$ cat src/rtl/ula_pkg.sv
// Shared ULA operation codes and multiply-controller state encoding.
// Used by the multiply sequencer and the main ULA control block.
package ula_pkg;

    localparam logic [3:0] ALU_ADD = 4'b0010;
    localparam logic [3:0] ALU_SUB = 4'b0110;
    localparam logic [3:0] ALU_NOR = 4'b1100;

    typedef enum logic [2:0] {
        ST_IDLE   = 3'd0,
        ST_ABS_A  = 3'd1,
        ST_ABS_B  = 3'd2,
        ST_ITER   = 3'd3,
        ST_NEG_LO = 3'd4,
        ST_NOT_HI = 3'd5,
        ST_INC_HI = 3'd6,
        ST_DONE   = 3'd7
    } mult_state_e;

endpackage

$ cat src/rtl/ula_mult_ctrl.sv
// Shift-and-add 32x32 multiplier sequencer that borrows the shared ULA.
// Signed operands are made positive first and the product negated last.
module ula_mult_ctrl
    import ula_pkg::*;
(
    input  logic        clock,
    input  logic        reset,
    input  logic        start,
    input  logic        is_signed,
    input  logic [31:0] op_a,
    input  logic [31:0] op_b,
    input  logic [31:0] alu_result,
    output logic [31:0] alu_in1,
    output logic [31:0] alu_in2,
    output logic [3:0]  alu_op,
    output logic        busy,
    output logic        done,
    output logic [31:0] hi,
    output logic [31:0] lo
);

    mult_state_e state_q;
    logic [31:0] a_q;
    logic [31:0] b_q;
    logic [31:0] mcand_q;
    logic [31:0] hi_q;
    logic [31:0] lo_q;
    logic        signed_q;
    logic        sign_q;
    logic        busy_q;
    logic        done_q;
    logic [4:0]  cnt_q;
    logic        carry;

    // ULA request for the current state; idle states present ADD(0,0)
    always_comb begin
        alu_in1 = '0;
        alu_in2 = '0;
        alu_op  = ALU_ADD;
        unique case (state_q)
            ST_ABS_A: begin
                if (a_q[31]) begin
                    alu_op  = ALU_SUB;
                    alu_in2 = a_q;
                end else begin
                    alu_in1 = a_q;
                end
            end
            ST_ABS_B: begin
                if (b_q[31]) begin
                    alu_op  = ALU_SUB;
                    alu_in2 = b_q;
                end else begin
                    alu_in1 = b_q;
                end
            end
            ST_ITER: begin
                alu_in1 = hi_q;
                alu_in2 = lo_q[0] ? mcand_q : '0;
            end
            ST_NEG_LO: begin
                if (sign_q) begin
                    alu_op  = ALU_SUB;
                    alu_in2 = lo_q;
                end else begin
                    alu_in1 = lo_q;
                end
            end
            ST_NOT_HI: begin
                alu_in1 = hi_q;
                if (sign_q) alu_op = ALU_NOR;
            end
            ST_INC_HI: begin
                alu_in1 = hi_q;
                if (sign_q) alu_in2 = {31'b0, (lo_q == 32'd0)};
            end
            default: ;
        endcase
    end

    // Carry out of the partial-product add, recovered from the ULA sum
    assign carry = (alu_result < hi_q);

    // Sequencer state, operand latches and product registers
    always_ff @(posedge clock) begin
        if (reset) begin
            state_q  <= ST_IDLE;
            a_q      <= '0;
            b_q      <= '0;
            mcand_q  <= '0;
            hi_q     <= '0;
            lo_q     <= '0;
            signed_q <= 1'b0;
            sign_q   <= 1'b0;
            busy_q   <= 1'b0;
            done_q   <= 1'b0;
            cnt_q    <= '0;
        end else begin
            done_q <= 1'b0;
            unique case (state_q)
                ST_IDLE: begin
                    if (start) begin
                        a_q      <= op_a;
                        b_q      <= op_b;
                        signed_q <= is_signed;
                        sign_q   <= op_a[31] ^ op_b[31];
                        cnt_q    <= '0;
                        busy_q   <= 1'b1;
                        if (is_signed) begin
                            state_q <= ST_ABS_A;
                        end else begin
                            hi_q    <= '0;
                            lo_q    <= op_b;
                            mcand_q <= op_a;
                            state_q <= ST_ITER;
                        end
                    end
                end
                ST_ABS_A: begin
                    mcand_q <= alu_result;
                    state_q <= ST_ABS_B;
                end
                ST_ABS_B: begin
                    lo_q    <= alu_result;
                    hi_q    <= '0;
                    state_q <= ST_ITER;
                end
                ST_ITER: begin
                    hi_q  <= {carry, alu_result[31:1]};
                    lo_q  <= {alu_result[0], lo_q[31:1]};
                    cnt_q <= cnt_q + 5'd1;
                    if (cnt_q == 5'd31) begin
                        if (signed_q) begin
                            state_q <= ST_NEG_LO;
                        end else begin
                            state_q <= ST_DONE;
                            done_q  <= 1'b1;
                        end
                    end
                end
                ST_NEG_LO: begin
                    lo_q    <= alu_result;
                    state_q <= ST_NOT_HI;
                end
                ST_NOT_HI: begin
                    hi_q    <= alu_result;
                    state_q <= ST_INC_HI;
                end
                ST_INC_HI: begin
                    hi_q    <= alu_result;
                    state_q <= ST_DONE;
                    done_q  <= 1'b1;
                end
                ST_DONE: begin
                    busy_q  <= 1'b0;
                    state_q <= ST_IDLE;
                end
                default: state_q <= ST_IDLE;
            endcase
        end
    end

    assign busy = busy_q;
    assign done = done_q;
    assign hi   = hi_q;
    assign lo   = lo_q;

endmodule
$ cat config.mk
export PLATFORM = asap7
export DESIGN_NAME = ula_mult_ctrl
export DESIGN_NICKNAME = d
export VERILOG_FILES = /design/src/rtl/ula_pkg.sv /design/src/rtl/ula_mult_ctrl.sv
export SDC_FILE = /design/constraint.sdc
export NUM_CORES = 1
export LEC_CHECK = 0
export BUFFER_PORTS_ARGS = -buffer_cell BUFx3_ASAP7_75t_R
export CORE_MARGIN = 3
export CORE_UTILIZATION = 57
export CORNER = BC
export CTS_CLUSTER_DIAMETER = 40
export DETAILED_ROUTE_END_ITERATION = 8
export HOLD_SLACK_MARGIN = 12.0
export PLACE_DENSITY_LB_ADDON = 0.25
export SLEW_MARGIN = 20
export SYNTH_ARGS = -nofsm -noshare
export SYNTH_HDL_FRONTEND = slang
export SYNTH_SLANG_ARGS = --single-unit
export TNS_END_PERCENT = 50
$ cat constraint.sdc
# times in ps, capacitances in fF
create_clock -name clock -period 230 [get_ports clock]
set_input_delay 11.5 -clock clock [delete_from_list [all_inputs] [get_ports clock]]
set_output_delay 11.5 -clock clock [all_outputs]
set_load 2 [all_outputs]
==> results of run 1 <==
==> worst max-delay path: stages, from the launching register on <==
cell	delay, ps
DFFHQNx1	41
AND4x1	28
AND5x1	32
AND5x1	32
AND5x1	28
INVx1	8
NAND2x1	10
BUFx3	16
==> through the flow <==
| stage | hold WS [ps] | worst slack (ps) |
|---|---|---|
| 6_report | 14.0 | -42.1 |
| 4_1_cts | -19.5 | -41.0 |
| 3_3_place_gp | 26.2 | 12.2 |
| 2_1_floorplan | 22.6 | 25.0 |
| 3_5_place_dp | 26.2 | 8.77 |
| 5_1_grt | 12.4 | -48.6 |
==> cell usage in the layout, fill, tap and decap left out, types with 4 or more instances in the layout <==
cell type	count
AO22x1	4
BUFx10	17
MAJx2	6
OA211x2	141
AND5x1	7
BUFx3	310
AND3x1	39
OR3x1	11
AO32x1	33
AO21x1	115
NAND2x2	4
NOR2x1	6
NAND2x1	131
OA21x2	12
OAI22x1	31
XOR2x2	22
BUFx6f	40
AND2x2	39
OAI21x1	34
AND4x1	12
DFFHQNx1	171
BUFx24	5
BUFx4f	4
INVx1	141
AOI21x1	7
OA222x2	32
BUFx2	375
AO221x1	65
==> synthesized netlist by cell type, types with 22 or more instances <==
cell type    n
OAI22x1     31
AND2x2      42
DFFHQNx1   172
OAI21x1     34
BUFx2      102
OA222x2     32
INVx1      142
AND3x1      42
NAND2x1    134
AO221x1     65
AO21x1     115
AO32x1      33
OA211x2    141
XOR2x2      22
==> cells by family after synthesis <==
logic type	share of synthesized area (%)
AO/OA/AOI/OAI	38.3
AND/OR/NAND/NOR	15.6
buffers and inverters	9.96
flip-flops	33.2
XOR/XNOR	2.44
adder cells (fa/ha/maj)	0.521
other	0.0289
==> cell type report <==
cell class	count	area share (%)
clock buffers	26	2.79
clock inverters	6	0.284
inverters	143	2.94
multi-input cells	777	40.4
flip-flops and latches	172	23.3
well taps	118	1.60
tie cells	1	0.0203
repair buffers	732	28.7
==> per-layer routing <==
metal,vias up,global-route usage [%],share of wire (%)
M3,1938,25.9,47
M4,342,6.56,19
M1,5717,-,-
M7,-,0,0.034
M2,8379,26.1,27
M5,13,5.20,6.8
M6,4,0,0.20
==> flip-flops by register name, summed over array words and instances, names as in the netlist <==
register / cells
a_q: 32
b_q: 32
hi: 32
lo: 32
mcand_q: 32
cnt_q: 5
state_q: 3
busy: 1
done: 1
sign_q: 1
signed_q: 1
==> repair_timing <==
action                                  in CTS  in global routing
setup buffers                               14                 10
pin swaps                                   10                 18
hold buffers                               315                 77
endpoints found under the setup margin      65                 81
gates cloned                                 9                  3
gates resized for setup                     70                 33
hold endpoints to repair                   172                 89
==> worst max-delay path by stage <==
stage | from | to | slack, ps
6_report | lo[29] | alu_in2[0] | -42
5_1_grt | lo[29] | alu_in2[0] | -49
4_1_cts | lo[29] | alu_in2[0] | -41
3_5_place_dp | state_q[0] | hi[27] | 9
3_3_place_gp | state_q[0] | hi[28] | 12
2_1_floorplan | state_q[2] | alu_in2[26] | 25
==> power breakdown <==
part	total, mW	switching [mW]	internal [mW]
registers	1.79	0.276	1.51
clock network	1.24	0.479	0.764
logic	2.63	1.23	1.40
total	5.66	1.99	3.67
==> run metrics, run 1 <==
status complete, but fails checks; failing checks setup timing; Distinct cells, synth 35; Max Buffers Root-to-Sink 2; Hold Crit Class input pin to register; clock root buffer BUFx4; WL M3 2790 µm; Worst Min Path Start alu_result[0]; Static Leak 145 nW; Multi-input gate area 87.0 µm²; Cell Rows 59; CTS tree built; worst skew pair latency 64 ps; Area Overhead vs Synth 42.4%; final hold vios 0; Placer Congestion 0.591; antenna cells 0; Reg area 50.2 µm²; Worst Path Arrival 261 ps; number of global-route vias before repair 14,000; Worst-path clk slew 13 ps; 1st-pass router iterations 4; Setup Skew 4.63 ps; Remaining Overflow, GRT 0; placed cell area 174 µm²; Setup violations, final 94; placed cells 1,515; Non-Filler Instances 1,975; Worst Tran Pin Value 115 ps; hold path depth 5; clock sinks 172; RSZ-0062 raised after global routing true; Syn Area/Cell 0.125 µm²; DP HPWL 3660 µm; H-tree depth 4; GRT Total Usage 13.1%; most used flip-flop cell after synthesis DFFHQNx1; Seq/Total Area, Yosys 33.2%; IO Port Bufs 232; core area 259 µm²; DRT Wirelength 5970 µm; Max Clk Rate 3680 MHz; FF-to-FF path depth 9; share of layout cells above drive strength 1 56.2%; Syn Nets 1,309; Reg2Reg Setup Slack -22 ps; M2 wire length 1610 µm; Routed Antenna Nets 0; fin area 215 µm²; Initial Util 58.4%; required time of the critical path 219 ps; Starting DRT DRC Count 589; pin count of the biggest net entering global routing 66; Max VDD drop 0.0117 V; die width 22.3 µm; fraction of registers with async set/reset 0%; Ys Warns 1; final total power 5.66 mW; critical path class register to primary output; Final Max Tran Viols 0; top-area cell type share of the netlist area 33.2%; M4 WL 1160 µm; area leader, netlist DFFHQNx1; DIE AREA 497 µm²; setup TNS -2511 ps; r2r endpoint hi[16]; number of buffers created by CTS 17; io pins 234; Setup crit end kind primary output; FF+latch count, synth 172; Finished Core Util 83.2%; WL/cell 3.02 µm; largest fanout on the critical path 2; worst r2r src state_q[0]; max-cap violation count 0; worst setup margin -42.1 ps; via-per-instance ratio 8.30; final worst-path cycle share 118%; Gate Count Post-Synth 1,209; Slew HR 64.2%; Hold EP lo[31]; minimum clock period 272 ps; DRC violations left 0; critical path launch point type register; # fillers 965; first-pass GRT wire length 8270 µm; top cells by area, synth DFFHQNx1, OA211x2, NAND2x1; PwrDens 26,300 mW/mm²; Via Count 16,400; Synth Cell Area 151 µm²; die height 22.3 µm; Net count, final 1,944
(Power assumes the default switching activity.)
==> run 2: changes to the inputs <==
--- a/config.mk
+++ b/config.mk
@@ -5,12 +5,12 @@
 export SDC_FILE = /design/constraint.sdc
 export NUM_CORES = 1
 export LEC_CHECK = 0
-export BUFFER_PORTS_ARGS = -buffer_cell BUFx3_ASAP7_75t_R
 export CORE_MARGIN = 3
-export CORE_UTILIZATION = 57
+export CORE_UTILIZATION = 64
 export CORNER = BC
 export CTS_CLUSTER_DIAMETER = 40
 export DETAILED_ROUTE_END_ITERATION = 8
+export DONT_BUFFER_PORTS = 1
 export HOLD_SLACK_MARGIN = 12.0
 export PLACE_DENSITY_LB_ADDON = 0.25
 export SLEW_MARGIN = 20
==> constraint.sdc (replaced) <==
# times in ps, capacitances in fF
create_clock -name clock -period 260 [get_ports clock]
set_input_delay 13 -clock clock [delete_from_list [all_inputs] [get_ports clock]]
set_output_delay 13 -clock clock [all_outputs]
set_load 2 [all_outputs]
==> run metrics, run 2 (same netlist as run 1, synthesis figures left out) <==
final worst-path cycle share 104%; antenna cells 0; placed cells 1,249; Max Buffers Root-to-Sink 2; H-tree depth 4; Remaining Overflow, GRT 0; DRT Wirelength 6230 µm; minimum clock period 271 ps; GRT Total Usage 12.9%; Reg area 50.3 µm²; 1st-pass router iterations 4; most common cell after layout, fill and taps aside BUFx2; # fillers 746; PwrDens 22,900 mW/mm²; placed cell area 151 µm²; M4 WL 1350 µm; Max VDD drop 0.00990 V; CTS tree built; slowest CP cell DFFHQNx2; IO Port Bufs 0; first-pass GRT wire length 7350 µm; worst setup margin -10.7 ps; failing checks setup timing; Multi-input gate area 87.0 µm²; Max Clk Rate 3690 MHz; final hold vios 0; Worst Path Buf+Inv 1; critical path launch point type register; DP HPWL 3440 µm; M2 wire length 1510 µm; CP max stage delay 52 ps; WL M3 2920 µm; Setup violations, final 28; Slew HR 56.7%; critical path class register to primary output; fin area 205 µm²; Worst Tran Pin Value 138 ps; Setup WS pre-CTS 25.2 ps; RSZ-0062 raised after global routing true; Critical Path, Cell by Cell AND4x1 > AND5x1 > AND3x1 > AND5x1 > INVx1 > NAND2x1; Area Overhead vs Synth 35.4%; CP most frequent cell AND5x1; Initial Util 65.2%; Worst-path clk slew 17 ps; WL/cell 3.28 µm; Worst Path Arrival 258 ps; final total power 4.69 mW; Placer Congestion 0.605; critical path's top delay family simple AND/OR/NAND/NOR gates; largest fanout on the critical path 5; io pins 234; Starting DRT DRC Count 576; worst skew pair latency 66 ps; Routed Antenna Nets 0; number of buffers created by CTS 17; Non-Filler Instances 1,900; core area 232 µm²; via-per-instance ratio 8.81; Setup crit end kind primary output; Via Count 16,700; Final Max Tran Viols 0; Finished Core Util 88.3%; Cell Rows 56; Setup Skew 6.46 ps; Net count, final 1,875; setup TNS -44.2 ps; number of global-route vias before repair 12,200; required time of the critical path 247 ps; status complete, but fails checks; Hold WS 9.86 ps; DIE AREA 457 µm²; clock root buffer BUFx4; clock sinks 172; die width 21.4 µm; Static Leak 130 nW; pin count of the biggest net entering global routing 79; most frequent cells in the layout BUFx2, DFFHQNx1, OA211x2, INVx1, NAND2x1; DRC violations left 0; Hold Crit Class input pin to register; share of layout cells above drive strength 1 55.3%; die height 21.4 µm; max-cap violation count 0
-- run 2: cell types whose count changed in the layout (fill, tap and decap cells not counted), sizes merged --
cell / before / now
INV: 149 / 152
CKINVDC: 0 / 4
BUF: 758 / 682
-- run 2: worst reg2reg max path: cells and delay by family (launching register included) --
family,cells,stage delay [ps]
compound gates,3,83
buf+inv,4,83
flops,1,52
simple gates,2,33
-- run 2: where the power goes --
| group | internal (mW) | switching, mW | total, mW |
|---|---|---|---|
| Combinational | 1.11 | 1.05 | 2.17 |
| Sequential | 1.34 | 0.278 | 1.62 |
| Clock | 0.456 | 0.451 | 0.907 |
| Total | 2.91 | 1.78 | 4.69 |
-- run 2: per-layer routing --
metal	global-route usage (%)	up-vias	share of wire (%)
M6	0	5	0.26
M5	4.13	19	6.7
M1	-	5579	-
M4	7.71	401	22
M2	25.9	8369	24
M7	0	-	0.16
M3	25.1	2361	47
-- run 2: repair_timing --
action,4_1_cts,5_1_grt
setup buffers,14,18
pin swaps,9,31
hold endpoints to repair,172,159
resized for setup,37,39
gates cloned,2,9
setup endpoints to repair,65,64
hold buffers,260,316
-- run 2: area by class of cell --
type | instances | area share [%]
Multi-Input combinational cell | 777 | 42.5
Timing Repair Buffer | 663 | 25.3
Sequential cell | 172 | 24.6
Inverter | 143 | 3.10
Clock buffer | 19 | 1.89
Tap cell | 112 | 1.59
Clock inverter | 13 | 1.02
Tie cell | 1 | 0.0214
-- run 2: worst paths after layout --
check	from	end	slack (ps)	depth (start not counted)
worst min register to register	cnt_q[4]	done	51	2
worst min-delay path	alu_result[22]	hi[31]	10	6
worst max-delay path	lo[12]	alu_in2[0]	-11	6
worst max register to register	state_q[0]	hi[1]	-2	9
